[config.mk]
export PLATFORM = asap7
export DESIGN_NAME = mac_array_sequencer
export DESIGN_NICKNAME = d
export VERILOG_FILES = /design/src/rtl/mac_seq_pkg.sv /design/src/rtl/mac_seq_window.sv /design/src/rtl/mac_array_sequencer.sv
export SDC_FILE = /design/constraint.sdc
export NUM_CORES = 1
export LEC_CHECK = 0
export BUFFER_PORTS_ARGS = -buffer_cell BUFx2_ASAP7_75t_R
export CELL_PAD_IN_SITES_DETAIL_PLACEMENT = 2
export CELL_PAD_IN_SITES_GLOBAL_PLACEMENT = 2
export CORE_UTILIZATION = 30
export CORNER = BC
export DETAILED_ROUTE_END_ITERATION = 12
export GPL_ROUTABILITY_DRIVEN = 0
export MAX_ROUTING_LAYER = M5
export PLACE_DENSITY_LB_ADDON = 0.1
export SLEW_MARGIN = 40
export SYNTH_ARGS = -nofsm -noshare
export SYNTH_HDL_FRONTEND = slang
export SYNTH_SLANG_ARGS = --single-unit
[constraint.sdc]
# times in ps, capacitances in fF
create_clock -name clk -period 605 [get_ports clk]
set_input_delay 30.25 -clock clk [delete_from_list [all_inputs] [get_ports clk]]
set_output_delay 30.25 -clock clk [all_outputs]
set_load 2 [all_outputs]
[src/rtl/mac_seq_pkg.sv]
// Shared types and helpers for the MAC-array control sequencer.
package mac_seq_pkg;

  typedef enum logic [1:0] {
    StIdle,
    StLoadW,
    StStream,
    StDone
  } seq_state_t;

  localparam int unsigned DefaultN  = 4;
  localparam int unsigned DefaultKw = 16;

  // Number of STREAM cycles for K vectors through an n x n array (no stalls).
  function automatic int unsigned stream_len(input int unsigned k, input int unsigned n);
    return k + 2 * n - 1;
  endfunction

endpackage

[src/rtl/mac_seq_window.sv]
// Window decode: high while offset <= t < offset + k.
module mac_seq_window #(
  parameter int unsigned KW = 16,
  parameter int unsigned CW = KW + 1
) (
  input  logic [CW-1:0] t_i,
  input  logic [CW-1:0] offset_i,
  input  logic [KW-1:0] k_i,
  output logic          in_win_o
);
  localparam int unsigned HW = CW + 1;

  logic [HW-1:0] hi;

  // One extra bit so offset + k never wraps.
  assign hi       = {1'b0, offset_i} + HW'(k_i);
  assign in_win_o = (t_i >= offset_i) && ({1'b0, t_i} < hi);

endmodule

[src/rtl/mac_array_sequencer.sv]
// Control sequencer for an N x N systolic MAC array: weight load, skewed feature
// streaming and per-column result flags. Every output is a flop.
module mac_array_sequencer
  import mac_seq_pkg::*;
#(
  parameter int unsigned N  = DefaultN,
  parameter int unsigned KW = DefaultKw
) (
  input  logic                 clk,
  input  logic                 rst,
  input  logic                 start,
  input  logic [KW-1:0]        num_vec,
  input  logic                 abort,
  input  logic                 fm_valid,
  output logic                 busy,
  output logic                 done,
  output logic [N-1:0]         wen,
  output logic [$clog2(N)-1:0] w_row,
  output logic                 arr_en,
  output logic [N-1:0]         fm_en,
  output logic [KW-1:0]        fm_idx,
  output logic [N-1:0]         res_valid
);
  localparam int unsigned RW = $clog2(N);
  localparam int unsigned CW = KW + 1;

  seq_state_t    state_q, state_d;
  logic [CW-1:0] t_q, t_d;
  logic [KW-1:0] k_q, k_d;
  logic [CW-1:0] t_last, inj_end;
  logic          active_d;
  logic [N-1:0]  fm_win, res_win;

  assign t_last  = CW'(stream_len(32'(k_q), N) - 32'd1);
  assign inj_end = CW'(k_q) + CW'(N - 1);

  // t_q doubles as the row counter in StLoadW. In StStream, arr_en is the
  // registered "this cycle advanced" flag, so t only moves on active cycles.
  always_comb begin
    state_d = state_q;
    t_d     = t_q;
    k_d     = k_q;
    unique case (state_q)
      StIdle: begin
        if (start) begin
          t_d = '0;
          if (num_vec != '0) begin
            k_d     = num_vec;
            state_d = StLoadW;
          end else begin
            state_d = StDone;
          end
        end
      end
      StLoadW: begin
        if (t_q == CW'(N - 1)) begin
          t_d     = '0;
          state_d = StStream;
        end else begin
          t_d = t_q + CW'(1);
        end
      end
      StStream: begin
        if (arr_en) begin
          if (t_q == t_last) begin
            t_d     = '0;
            state_d = StDone;
          end else begin
            t_d = t_q + CW'(1);
          end
        end
      end
      StDone:  state_d = StIdle;
      default: state_d = StIdle;
    endcase
    if (abort) begin
      state_d = StIdle;
      t_d     = '0;
    end
  end

  // fm_valid is sampled on the edge that opens the cycle it governs; outside the
  // injection window the drain runs regardless.
  assign active_d = (state_d == StStream) && (fm_valid || (t_d >= inj_end));

  for (genvar i = 0; i < N; i++) begin : g_win
    mac_seq_window #(
      .KW(KW),
      .CW(CW)
    ) u_fm_win (
      .t_i     (t_d),
      .offset_i(CW'(i)),
      .k_i     (k_q),
      .in_win_o(fm_win[i])
    );
    mac_seq_window #(
      .KW(KW),
      .CW(CW)
    ) u_res_win (
      .t_i     (t_d),
      .offset_i(CW'(N + i)),
      .k_i     (k_q),
      .in_win_o(res_win[i])
    );
  end

  always_ff @(posedge clk) begin
    if (!rst) begin
      state_q   <= StIdle;
      t_q       <= '0;
      k_q       <= '0;
      busy      <= 1'b0;
      done      <= 1'b0;
      wen       <= '0;
      w_row     <= '0;
      arr_en    <= 1'b0;
      fm_en     <= '0;
      fm_idx    <= '0;
      res_valid <= '0;
    end else begin
      state_q   <= state_d;
      t_q       <= t_d;
      k_q       <= k_d;
      busy      <= (state_d != StIdle);
      done      <= (state_d == StDone);
      wen       <= (state_d == StLoadW) ? (N'(1) << t_d[RW-1:0]) : '0;
      w_row     <= (state_d == StLoadW) ? t_d[RW-1:0] : '0;
      arr_en    <= active_d;
      fm_en     <= active_d ? fm_win : '0;
      res_valid <= active_d ? res_win : '0;
      if (state_d == StStream) begin
        fm_idx <= (t_d < CW'(k_q)) ? t_d[KW-1:0] : (k_q - KW'(1));
      end else begin
        fm_idx <= '0;
      end
    end
  end

endmodule

# After elaboration in Yosys (flattened, before gate mapping)
# Index checks and enable logic that the tools add are counted.
[op_classes] n_shift=1 magnitude_cmp=18 addsub=13 n_eq_ne=8 muxes=14 n_reduce_logical=17
[op_table] operator="$lt A17 B18 Y1" n=7
[op_table] operator="$mux W17" n=5
[op_table] operator="$add A3 B16 Y17 const A" n=4
[op_table] operator="$ge A17 B3 Y1 const B" n=4
[op_table] operator="$pmux W17 S3" n=1
[op_table] operator="$add A2 B16 Y17 const A" n=2
[op_table] operator="$ge A17 B1 Y1 const B" n=2
[op_table] operator="$ge A17 B2 Y1 const B" n=2
[op_table] operator="$lt A17 B16 Y1" n=2
[op_table] operator="$add A1 B16 Y17 const A" n=1
[op_table] operator="$add A16 B2 Y17 const B" n=1
[op_table] operator="$add A16 B4 Y17 const B" n=1
[op_table] operator="$add A17 B1 Y17 const B" n=1
[op_table] operator="$eq A17 B17 Y1" n=1
[op_table] operator="$eq A17 B2 Y1 const B" n=1
[op_table] operator="$ge A17 B17 Y1" n=1
[op_table] operator="$sub A17 B1 Y17 const B" n=1
[op_table] operator="$sub A17 B2 Y17 const B" n=1
[op_table] operator="$mux W16" n=1
[op_table] operator="$reduce_bool A16 Y1" n=1
[op_table] operator="$sub A16 B1 Y16 const B" n=1
[op_table] operator="$mux W2" n=6
[op_table] operator="$logic_and A1 B1 Y1" n=9
[op_table] operator="$eq A2 B2 Y1 const B" n=4
[op_table] operator="8 further kinds" n=11
[totals] elab_cells=82 register_bits=68 out_inout_bits=33

# Logic depth before layout (Yosys ltp)
# Gate-level depths: netlist of run 1.
[depth] depth_word=12 depth_mapped=20

# Modules after synthesis
# From an unflattened synthesis of run 1, not the netlist that was laid out.
[hier_totals] hier_cells=2412 area_unflattened_um2=278.347
[modules_own_cells] module="mac_seq_window" cells_per_inst=216 seq_area_each_um2=0.000 area_each_um2=24.509 n_inst=8
[modules_own_cells] module="mac_array_sequencer" cells_per_inst=684 seq_area_each_um2=19.829 area_each_um2=82.275 n_inst=1

# Least setup slack after synthesis of run 1
# No wires, ideal clock.
[synth_path] kind="register -> register" from="register t_q[3]" to="register fm_en[2]" stages_incl_launch_ff=17 arrival_time_ps=451.2 required_time_ps=594.8 path_slack_ps=143.6 synth_period_minus_slack_ps=461.4 n_path_buf=2 setup_ps=10.2 cell_sequence="DFFHQNx1 > BUFx6f > OR5x1 > BUFx3 > OR5x1 > OR5x1 > OR3x1 > XOR2x2 > AND2x2 > AO221x2 > AND2x4 > OR4x1 > OR4x1 > OR4x1 > OR2x2 > OA221x2 > OA211x2"
[synth_between] elab_chain_len=9
[synth_lines] element="start: declaration" line_no="mac_array_sequencer.sv:28" rtl="logic [CW-1:0] t_q, t_d;"
[synth_lines] element="start signal: assignment" line_no="mac_array_sequencer.sv:122" rtl="t_q <= t_d;"
[synth_lines] element="$add A17 B1 Y17 or $eq A17 B17 Y1 (tied branches)" line_no="mac_array_sequencer.sv:60, mac_array_sequencer.sv:69, mac_array_sequencer.sv:65"
[synth_lines] element="$mux W17" line_no="mac_array_sequencer.sv:65" rtl="if (t_q == t_last) begin"
[synth_lines] element="$mux W17" line_no="mac_array_sequencer.sv:64" rtl="if (arr_en) begin"
[synth_lines] element="$pmux W17 S3" line_no="mac_array_sequencer.sv:43" rtl="unique case (state_q)"
[synth_lines] element="$mux W17" line_no="mac_array_sequencer.sv:76" rtl="if (abort) begin"
[synth_lines] element="$ge A17 B17 Y1" line_no="mac_array_sequencer.sv:84" rtl="assign active_d = (state_d == StStream) && (fm_valid || (t_d >= inj_end));"
[synth_lines] element="$logic_or A1 B1 Y1" line_no="mac_array_sequencer.sv:84"
[synth_lines] element="$logic_and A1 B1 Y1" line_no="mac_array_sequencer.sv:84"
[synth_lines] element="$reduce_and A2 Y1 (no source line)"
[synth_lines] element="end signal: assignment" line_no="mac_array_sequencer.sv:129" rtl="fm_en <= active_d ? fm_win : '0;"
[synth_lines] element="end: declaration" line_no="mac_array_sequencer.sv:20" rtl="output logic [N-1:0] fm_en,"
# Several ways; a longest one is shown, not always the timed one.
# A chain may end at the register's enable or synchronous reset.

# Worst setup path in the final report of run 1
[layout_path] from="register k_q[9]" to="register fm_idx[0]"
[layout_between] elab_chain_len=10
[layout_lines] element="start: declaration" line_no="mac_array_sequencer.sv:29" rtl="logic [KW-1:0] k_q, k_d;"
[layout_lines] element="start signal: assignment" line_no="mac_array_sequencer.sv:123" rtl="k_q <= k_d;"
[layout_lines] element="$add A16 B4 Y17" line_no="mac_seq_pkg.sv:16" rtl="return k + 2 * n - 1;"
[layout_lines] element="$sub A17 B1 Y17" line_no="mac_seq_pkg.sv:16"
[layout_lines] element="$sub A17 B2 Y17" line_no="mac_array_sequencer.sv:34" rtl="assign t_last = CW'(stream_len(32'(k_q), N) - 32'd1);"
[layout_lines] element="$eq A17 B17 Y1" line_no="mac_array_sequencer.sv:65"
[layout_lines] element="$mux W17 or $mux W2 (tied branches)" line_no="mac_array_sequencer.sv:65"
[layout_lines] element="$mux W17 or $mux W2 (tied branches)" line_no="mac_array_sequencer.sv:64"
[layout_lines] element="$pmux W17 S3 or $pmux W2 S4 (tied branches)" line_no="mac_array_sequencer.sv:43"
[layout_lines] element="$mux W17 or $mux W2 (tied branches)" line_no="mac_array_sequencer.sv:76"
[layout_lines] element="$lt A17 B16 Y1 or $eq A2 B2 Y1 (tied branches)" line_no="mac_array_sequencer.sv:132, mac_array_sequencer.sv:131"
[layout_lines] element="$mux W16 or $reduce_and A2 Y1 (tied branches)"
[layout_lines] element="end signal: assignment" line_no="mac_array_sequencer.sv:132" rtl="fm_idx <= (t_d < CW'(k_q)) ? t_d[KW-1:0] : (k_q - KW'(1));"
[layout_lines] element="end: declaration" line_no="mac_array_sequencer.sv:21" rtl="output logic [KW-1:0] fm_idx,"
# Several ways; a longest one is shown, not always the timed one.

==> results.txt, run 1 <==
The top cell type's share of synthesized area was 13.86%. In this run the worst setup path terminates at fm_idx[0]. The H-tree was split into 3 levels.

Total half-perimeter wirelength after legalization and detailed placement: 4057 um. The run gives 5.431 ps as the hold slack. The number of nets in the synthesized netlist is 1299. Counting stages on the worst path, the most repeated cell is OR5x1.

Final number of max-transition violations: 0. The die footprint came out at 568.3 um^2. The worst setup path startpoint is k_q[9]. The number of buffers and inverters on the critical path is 2. Summed over all nets, wire length on M4 after detailed routing comes to 193 um. Buffers placed on the I/O ports in this run total 53.

Using the TritonRoute via totals, the vias-per-cell ratio works out to 8.272. Of the total power, the share spent switching nets is 34.60%. In this design, the largest share of critical-path delay is due to simple AND/OR/NAND/NOR gates. The final number of hold-violating endpoints was 0; the share of cells above drive strength 1 was 40.08%. At the end of the flow, the number of nets in the layout was 1306. The launch point of the worst reg-to-reg path was k_q[9]. The average wire per cell in the routed design is 3.523 um. The endpoint type of the worst setup path was a register. The longest clock path from root to sink contains 2 buffers. The all-layer global routing usage was 14.03%. The internal power of the cells totals 0.0003795 W. Among all cell types in the netlist, the one instantiated most often is XNOR2x2. Across the run, the number of max-cap violations was 0.

Synthesis inferred 68 register bits. The number of clock buffers added by TritonCTS is 9. Cells fill 32.03% of the core in the end.

Relative to the synthesized area, the layout overhead comes to 5.217%. Measured along the y axis, the die boundary spans 23.84 um. The final-report setup violation count was 0; the routed length on M2 was 2379 um. The share of flip-flops with an asynchronous set or reset is 0%, and the initial core utilization is 30.44%.

In this run, the number of DRC markers left after iteration 0 of detailed routing was 214. The tools report the endpoint required time on the critical path as 647 ps. The critical path is of the reg -> reg type. The repair_antennas step left the layout with diodes totalling 0.

For this run, the register share of the synthesized area comes to 13.86%. The number of cells on the worst reg-to-reg path is 15. The peak ir drop on the vdd network came out at 1.424 mV. The clock drives 68 sinks. The clock period minus worst slack came out at 574.1 ps. In this run the critical register-to-register path is captured at fm_idx[0].

Summed over all nets, the switching power comes to 0.0002008 W. Post-detailed-route DRC marker count: 0. The slowest stage of the critical path is the OR5x1 cell. Sequential cells account for 31.0% of the total power. Largest fanout of any net on the critical path: 26. Dividing total power by cell area gives a power density of 3855 mW/mm^2.

The tools report the number of distinct library cells after synthesis as 42. The worst relative slew slack came out at 65.59%. The via count of the first global-routing pass came out at 10833. The kind of path behind the tightest hold check is in -> reg. Sorting the synthesized cells by area gives the leading types as DFFHQNx1, XNOR2x2, AO21x1. At the worst endpoint, the arrival time is 616 ps.

The clock transition at the registers of the reported paths was 14 ps. In this run the static leakage power is 111.8 nW. For the accumulated negative setup slack, the log shows 0 ps. Combinational cells account for 36.4% of the total power. The tools report the I/O pin count as 54. The cell count after synthesis was 1278; the first-pass iteration count of the detailed router was 4. In this run the standard cell core region covers 470.1 um^2. The sum of M3 wire segment lengths after detailed routing was 2468 um; the final non-filler cell total was 1450.

The final global-route overflow total is 0. The clock reaches the later pin of the worst-skew pair after 46 ps. The flow ran to the end, and the final reports show no timing, DRC or antenna violations. The critical path goes through BUFx3 -> OR4x1 -> NOR3x1 -> OA21x2 -> OR5x1 -> OR5x1 -> OR2x2 -> AO221x2 -> AND2x4 -> AOI21x1 -> AND5x1 -> AND4x1 -> AO211x2 -> INVx1 -> OA211x2. STA classifies the critical path startpoint as a register. TritonCTS built the clock tree. Setup repair after global routing left no endpoint under its margin. Setup slack on the worst reg-to-reg path comes out at 31 ps.

Dividing the final minimum period by the clock period gives 94.90%. The die width works out to 23.84 um. The most frequently used flop master after synthesis was DFFHQNx1. The maximum number of pins on one net before global-route repair is 33.

On the final layout, the worst clock skew is 3.469 ps. In this design, the stage delay of the slowest critical-path cell is 68 ps. In this run, placement finished with an instance count of 1430.

Buffers inserted to repair hold after CTS numbered 0. The number of filler cells placed in the layout came out at 2753. Cell accounting for the most synthesized area: DFFHQNx1. Total number of yosys warnings: 1. The number of cell rows was 80; the slew at the pin closest to its max-slew limit was 110.1 ps. Derived from the worst setup path, the maximum achievable clock frequency is 1.742 GHz. The first global-routing pass estimated 7232 um of wire.

In this run, the clock network consumes 32.6% of the power. In this run the mean area of a mapped cell was 0.1120 um^2. For this block, the routed nets add up to 5108 um of wire. In this run the number of cells on the critical path is 15.

The post-synth design cell area was 143.1 um^2; the via count was 11994. In this run the clock root is driven by a BUFx8. The remaining antenna violation count was 0. By count the netlist is led by XNOR2x2, AO21x1, INVx1.
==> layout by cell type, fill, tap and decap left out, types with 22 or more instances in the layout <==
cell type,netlist,routed
OR3x1,86,86
BUFx3,7,37
XNOR2x2,105,105
AOI21x1,24,24
OR4x1,29,29
OA21x2,67,67
OA211x2,32,32
NAND2x1,80,80
NOR2x1,73,73
AO21x1,104,104
OAI21x1,37,37
XOR2x2,22,22
AND3x1,55,55
INVx1,100,100
AND4x1,22,22
MAJx2,43,43
AND2x2,66,66
BUFx2,83,53
OR2x2,54,54
DFFHQNx1,68,68
==> flip-flops by register name, summed over array words and instances (netlist names) <==
signal and cells:
busy 1, state_q 2, k_q 16, done 1
wen 4, fm_en 4, arr_en 1, t_q 17
w_row 2, res_valid 4, fm_idx 16
==> cell families (layout without fill, tap and decap cells) <==
kind of cell             after synthesis  after routing  share of synthesized area, %
AND/OR/NAND/NOR                      504            504                         32.57
AO/OA/AOI/OAI                        337            337                         26.77
buffers and inverters                198            210                         8.507
XOR/XNOR                             128            128                         14.36
flip-flops                            68             68                         13.86
adder cells (fa/ha/maj)               43             43                         3.943
==> worst min-delay path by stage <==
stage	slack (ps)	endpoint	depth (start not counted)	from
detailed placement	54	k_q[0]	2	num_vec[0]
finish	5	k_q[0]	2	num_vec[0]
floorplan	41	k_q[0]	1	num_vec[0]
global route	2	k_q[0]	2	num_vec[0]
CTS	2	k_q[0]	2	num_vec[0]
global placement	54	k_q[0]	2	num_vec[0]
==> through the flow <==
| stage | setup WS [ps] | power (W) | instance area (um^2) |
|---|---|---|---|
| final | 30.86 | 0.0005804 | 150.6 |
| after global routing | 13.37 | 0.0005989 | 150.6 |
| after CTS | 29.04 | 0.0005842 | 150.2 |
| after detailed placement | 26.93 | 0.0003959 | 147.3 |
| after global placement | 38.07 | 0.0003959 | 147.3 |
| after floorplan | 143.6 | 0.0003675 | 143.1 |
==> power groups by stage <==
stage / registers [W] / logic, W / clock network, W
3_5_place_dp: 0.000185 / 0.000211 / 0
2_1_floorplan: 0.000181 / 0.000186 / 0
4_1_cts: 0.000180 / 0.000211 / 0.000193
6_report: 0.000180 / 0.000211 / 0.000189
3_3_place_gp: 0.000185 / 0.000211 / 0
5_1_grt: 0.000180 / 0.000219 / 0.000199
==> cell type report <==
cell class              count  area, um^2  area share (%)
repair buffers             94       7.684           5.103
inverters                 100       4.374           2.905
well taps                 160       4.666           3.099
clock buffers              11       2.245           1.491
flip-flops and latches     68       19.83           13.17
clock inverters             5      0.6707          0.4454
multi-input cells        1012       111.1           73.79
==> metal layers <==
layer	track usage, %	share of wire [%]	up-vias
M3	21.75	48	399
M2	26.97	47	7042
M7	-	0	-
M5	1.741	1.3	0
M6	-	0	0
M4	1.618	3.8	54
M1	-	-	4499
==> what timing repair did <==
action / 4_1_cts / 5_1_grt
setup buffers: 0 / 4
endpoints found under the hold margin: 0 / 0
endpoints found under the setup margin: 0 / 1
resized for setup: 0 / 0
(Power assumes the default switching activity.)
==> run 2, diff against run 1 <==
- SYNTH_HIERARCHICAL: default -> 1
- SYNTH_MINIMUM_KEEP_SIZE: default -> 0
==> run 2 against run 1 <==
Net effect:
- cell count grew 130%
- clock-buffer cell count grew 3
- via count grew 98%
- first-iteration DRC count grew 110%
- core utilization grew 2.4 points
==> results.txt, run 2 <==
The placed instances occupy a cell area of 312.4 um^2. Peak ir drop on the vdd network: 1.684 mV. For this run, the register share of the synthesized area comes to 7.124%. Setup repair after global routing left no endpoint under its margin.

The number of filler cells placed in the layout is 5966. Setup total negative slack on the finished layout was measured at 0 ps. The flip-flop count of the largest register, all copies and words added works out to 17. Max-cap violations in this run came to 0. The H-tree generated during clock tree synthesis spans 3 levels. The number of hold buffers added after CTS was 0. Slew at the pin closest to its max-slew limit: 176.6 ps. The tree built by TritonCTS fans out to 68 sinks.

For the worst clock skew, the log shows 3.188 ps. For the endpoint required time on the critical path, the log shows 641 ps. The area growth from synthesis to layout is 13.58%. The slowest stage of the critical path belongs to the cell AOI211x1.

The net count of the finished layout is 3056. The final non-filler cell total was 3321. After the first detailed-routing iteration, the DRC count stood at 453.

The total number of yosys warnings is 40. The worst setup path is launched from a register. The initial core utilization is 30.28%, and the number of cells in the design after placement is 3301. In the detailed route, the total length drawn on M4 is 236 um. The via count of the first global-routing pass was 22692. The routed length on M2 is 3839 um. The share of flip-flops with an asynchronous set or reset works out to 0%. The largest fanout of any net on the critical path came out at 34. Summed over all nets, wire length on M3 after detailed routing comes to 4350 um. The largest single stage delay on the critical path is 61 ps. Traced cell by cell, the critical path runs through OR2x2 -> OR5x1 -> OR5x1 -> XOR2x2 -> OR4x1 -> OR2x2 -> BUFx3 -> AO21x1 -> AND2x4 -> BUFx3 -> XNOR2x1 -> OR4x1 -> AOI211x1 -> OA22x2 -> OA21x2. Global routing used 12.49% of the available tracks. The flip-flop and latch count after synthesis came out at 68.

The final core area utilization is 34.39%. In this run the clock root is driven by a BUFx8. Across all setup checks in the final design, the least slack found is 58.27 ps. By count the netlist is led by INVx1, AND2x2, AO21x1, XNOR2x2, XOR2x2. Endpoint type of the worst setup path: a register. Detailed routing inserted a total of 23782 vias.

The part of the cycle the worst path needs came out at 90.37%. After clock tree synthesis, the setup repair step added 0 buffers. Summed over all layers, the routed wires come to 8522 um.

The die footprint came out at 0.001054 mm^2. The library cell used most frequently in the layout, excluding fill and tap cells, is TIELOx1. The run gives 0 as the final number of hold-violating endpoints. Dividing the detail-routed wire length by the instance count gives 2.566 um. The worst pin sits at a relative slew slack of 44.81%. The power density relative to cell area works out to 3557 mW/mm^2.

The source-to-sink clock delay at the later pin of the worst-skew pair was 44 ps. In the layout the commonest cells are TIELOx1, INVx1, AND2x2. Ranked by total cell area, the synthesized netlist is headed by XNOR2x2, XOR2x2, DFFHQNx1. The path class of the tightest hold or removal check is in -> reg.

Using the TritonRoute via totals, the vias-per-cell ratio works out to 7.161. The number of gates given a new drive strength after cts is 0. The run finished with clean final reports.

The floorplan step set the die width to 32.46 um. The post-synthesis average cell area came out at 0.1154 um^2. At the placement stage, the worst setup path has a slack of 64.26 ps. For this design the top-level I/O count stands at 54.

Based on the critical path, the design can be clocked at up to 1.829 GHz. Buffers inserted during clock tree synthesis total 9. The final-report setup violation count is 0. The first detailed-routing pass took 4 iterations. The number of antenna diodes in the final layout is 0.

The final global-route overflow total was 0. Of the post-synthesis cell area, the dominant cell type holds 9.968%. The largest registers in the layout are t_q x17, fm_idx x16, k_q x16. The synthesized design spends more area on one cell type than any other, namely XNOR2x2.

The clock period minus worst slack came out at 546.7 ps. The most common cell in the synthesized netlist is INVx1. The first global-routing pass estimated 12640 um of wire.

Row generation in the floorplan step produced 112 rows. For the final instance area, the log shows 316.2 um^2. Cells with a size suffix above 1 make up 37.66% of the layout. Synthesis produced a netlist whose cell count is 2412.

The start-to-end type of the worst setup path is reg -> reg. STA puts the critical path data arrival time at 583 ps. For the remaining antenna violation count, the log shows 0. Clock-pin slew was measured on the worst setup and hold paths at 14 ps.

Input and output buffers added on the ports amount to 53. t_q holds more flip-flops than any other register. The clock passes through at most 2 buffers. The chip height came out at 32.46 um. The region available for standard cell placement spans 919.4 um^2.

TritonCTS built the clock tree. The post-detailed-route DRC marker count came out at 0. The cell area that synthesis handed to floorplanning was 278.3 um^2. The final number of max-transition violations is 0. Entering global routing, the biggest net connects 57 pins. The tools report the number of distinct library cells after synthesis as 50.

The most frequently used flop master after synthesis was DFFHQNx1. The run gives 6399 um as the total half-perimeter wirelength after legalization and detailed placement. The run gives 226.7 nW as the total leakage power.
-- run 2: final timing paths --
| path | slack, ps | cells past startpoint | start | to |
|---|---|---|---|---|
| worst min register to register | 65 | 2 | k_q[10] | k_q[10] |
| worst max register to register | 58 | 15 | k_q[4] | fm_idx[8] |
| worst max-delay path | 58 | 15 | k_q[4] | fm_idx[8] |
| worst min-delay path | 6 | 2 | num_vec[12] | k_q[12] |
-- run 2: cells by family (layout without fill, tap and decap cells) --
logic type                 count (synthesis)  in the layout  synth area share, %
adders and majority gates                147            147                6.930
and+or+nand+nor                          745            745                25.18
buffers and inverters                    390            428                8.297
xor gates and xnor gates                 338            338                19.52
AOI/OAI and AO/OA                        722            722                32.92
other                                      2            592              0.03143
DFF                                       68             68                7.124
-- run 2: report_power, final --
| part | leakage, nW | total [W] | internal, W | switching, W |
|---|---|---|---|---|
| Combinational | 213 | 0.000727 | 0.000377 | 0.000350 |
| Sequential | 11.1 | 0.000179 | 0.000174 | 0.00000572 |
| Clock | 2.93 | 0.000219 | 0.000138 | 0.0000810 |
-- run 2: through the flow --
stage	hold WS, ps	power [W]
finish	6.344	0.001125
global route	3.427	0.001169
CTS	2.598	0.001121
detailed placement	54.16	0.0009016
global placement	53.76	0.0008957
floorplan	41.33	0.0008547
-- run 2: area by class of cell --
type	instances	area (um^2)	area share (%)
clock buffers	14	2.989	0.9454
clock inverters	2	0.1895	0.05995
inverters	290	12.71	4.021
multi-input cells	1952	235.3	74.44
flip-flops and latches	68	19.83	6.272
well taps	281	8.194	2.592
tie cells	592	25.89	8.190
repair buffers	122	11.01	3.482
-- run 2: critical path, delay by kind of cell, from the launching register on --
kind                      cells  cell delay (ps)
and+or+nand+nor               7              222
AOI/OAI and AO/OA             4              137
buffers and inverters         2               59
DFF                           1               56
xor gates and xnor gates      2               37
-- run 2: routing by layer --
| metal | global-route usage (%) | up-vias | part of all wire (%) |
|---|---|---|---|
| M1 | - | 9355 | - |
| M2 | 23.09 | 13852 | 45 |
| M3 | 21.13 | 518 | 51 |
| M4 | 0.6377 | 57 | 2.8 |
| M5 | 1.102 | 0 | 1.1 |
| M6 | - | 0 | 0 |
| M7 | - | - | 0 |
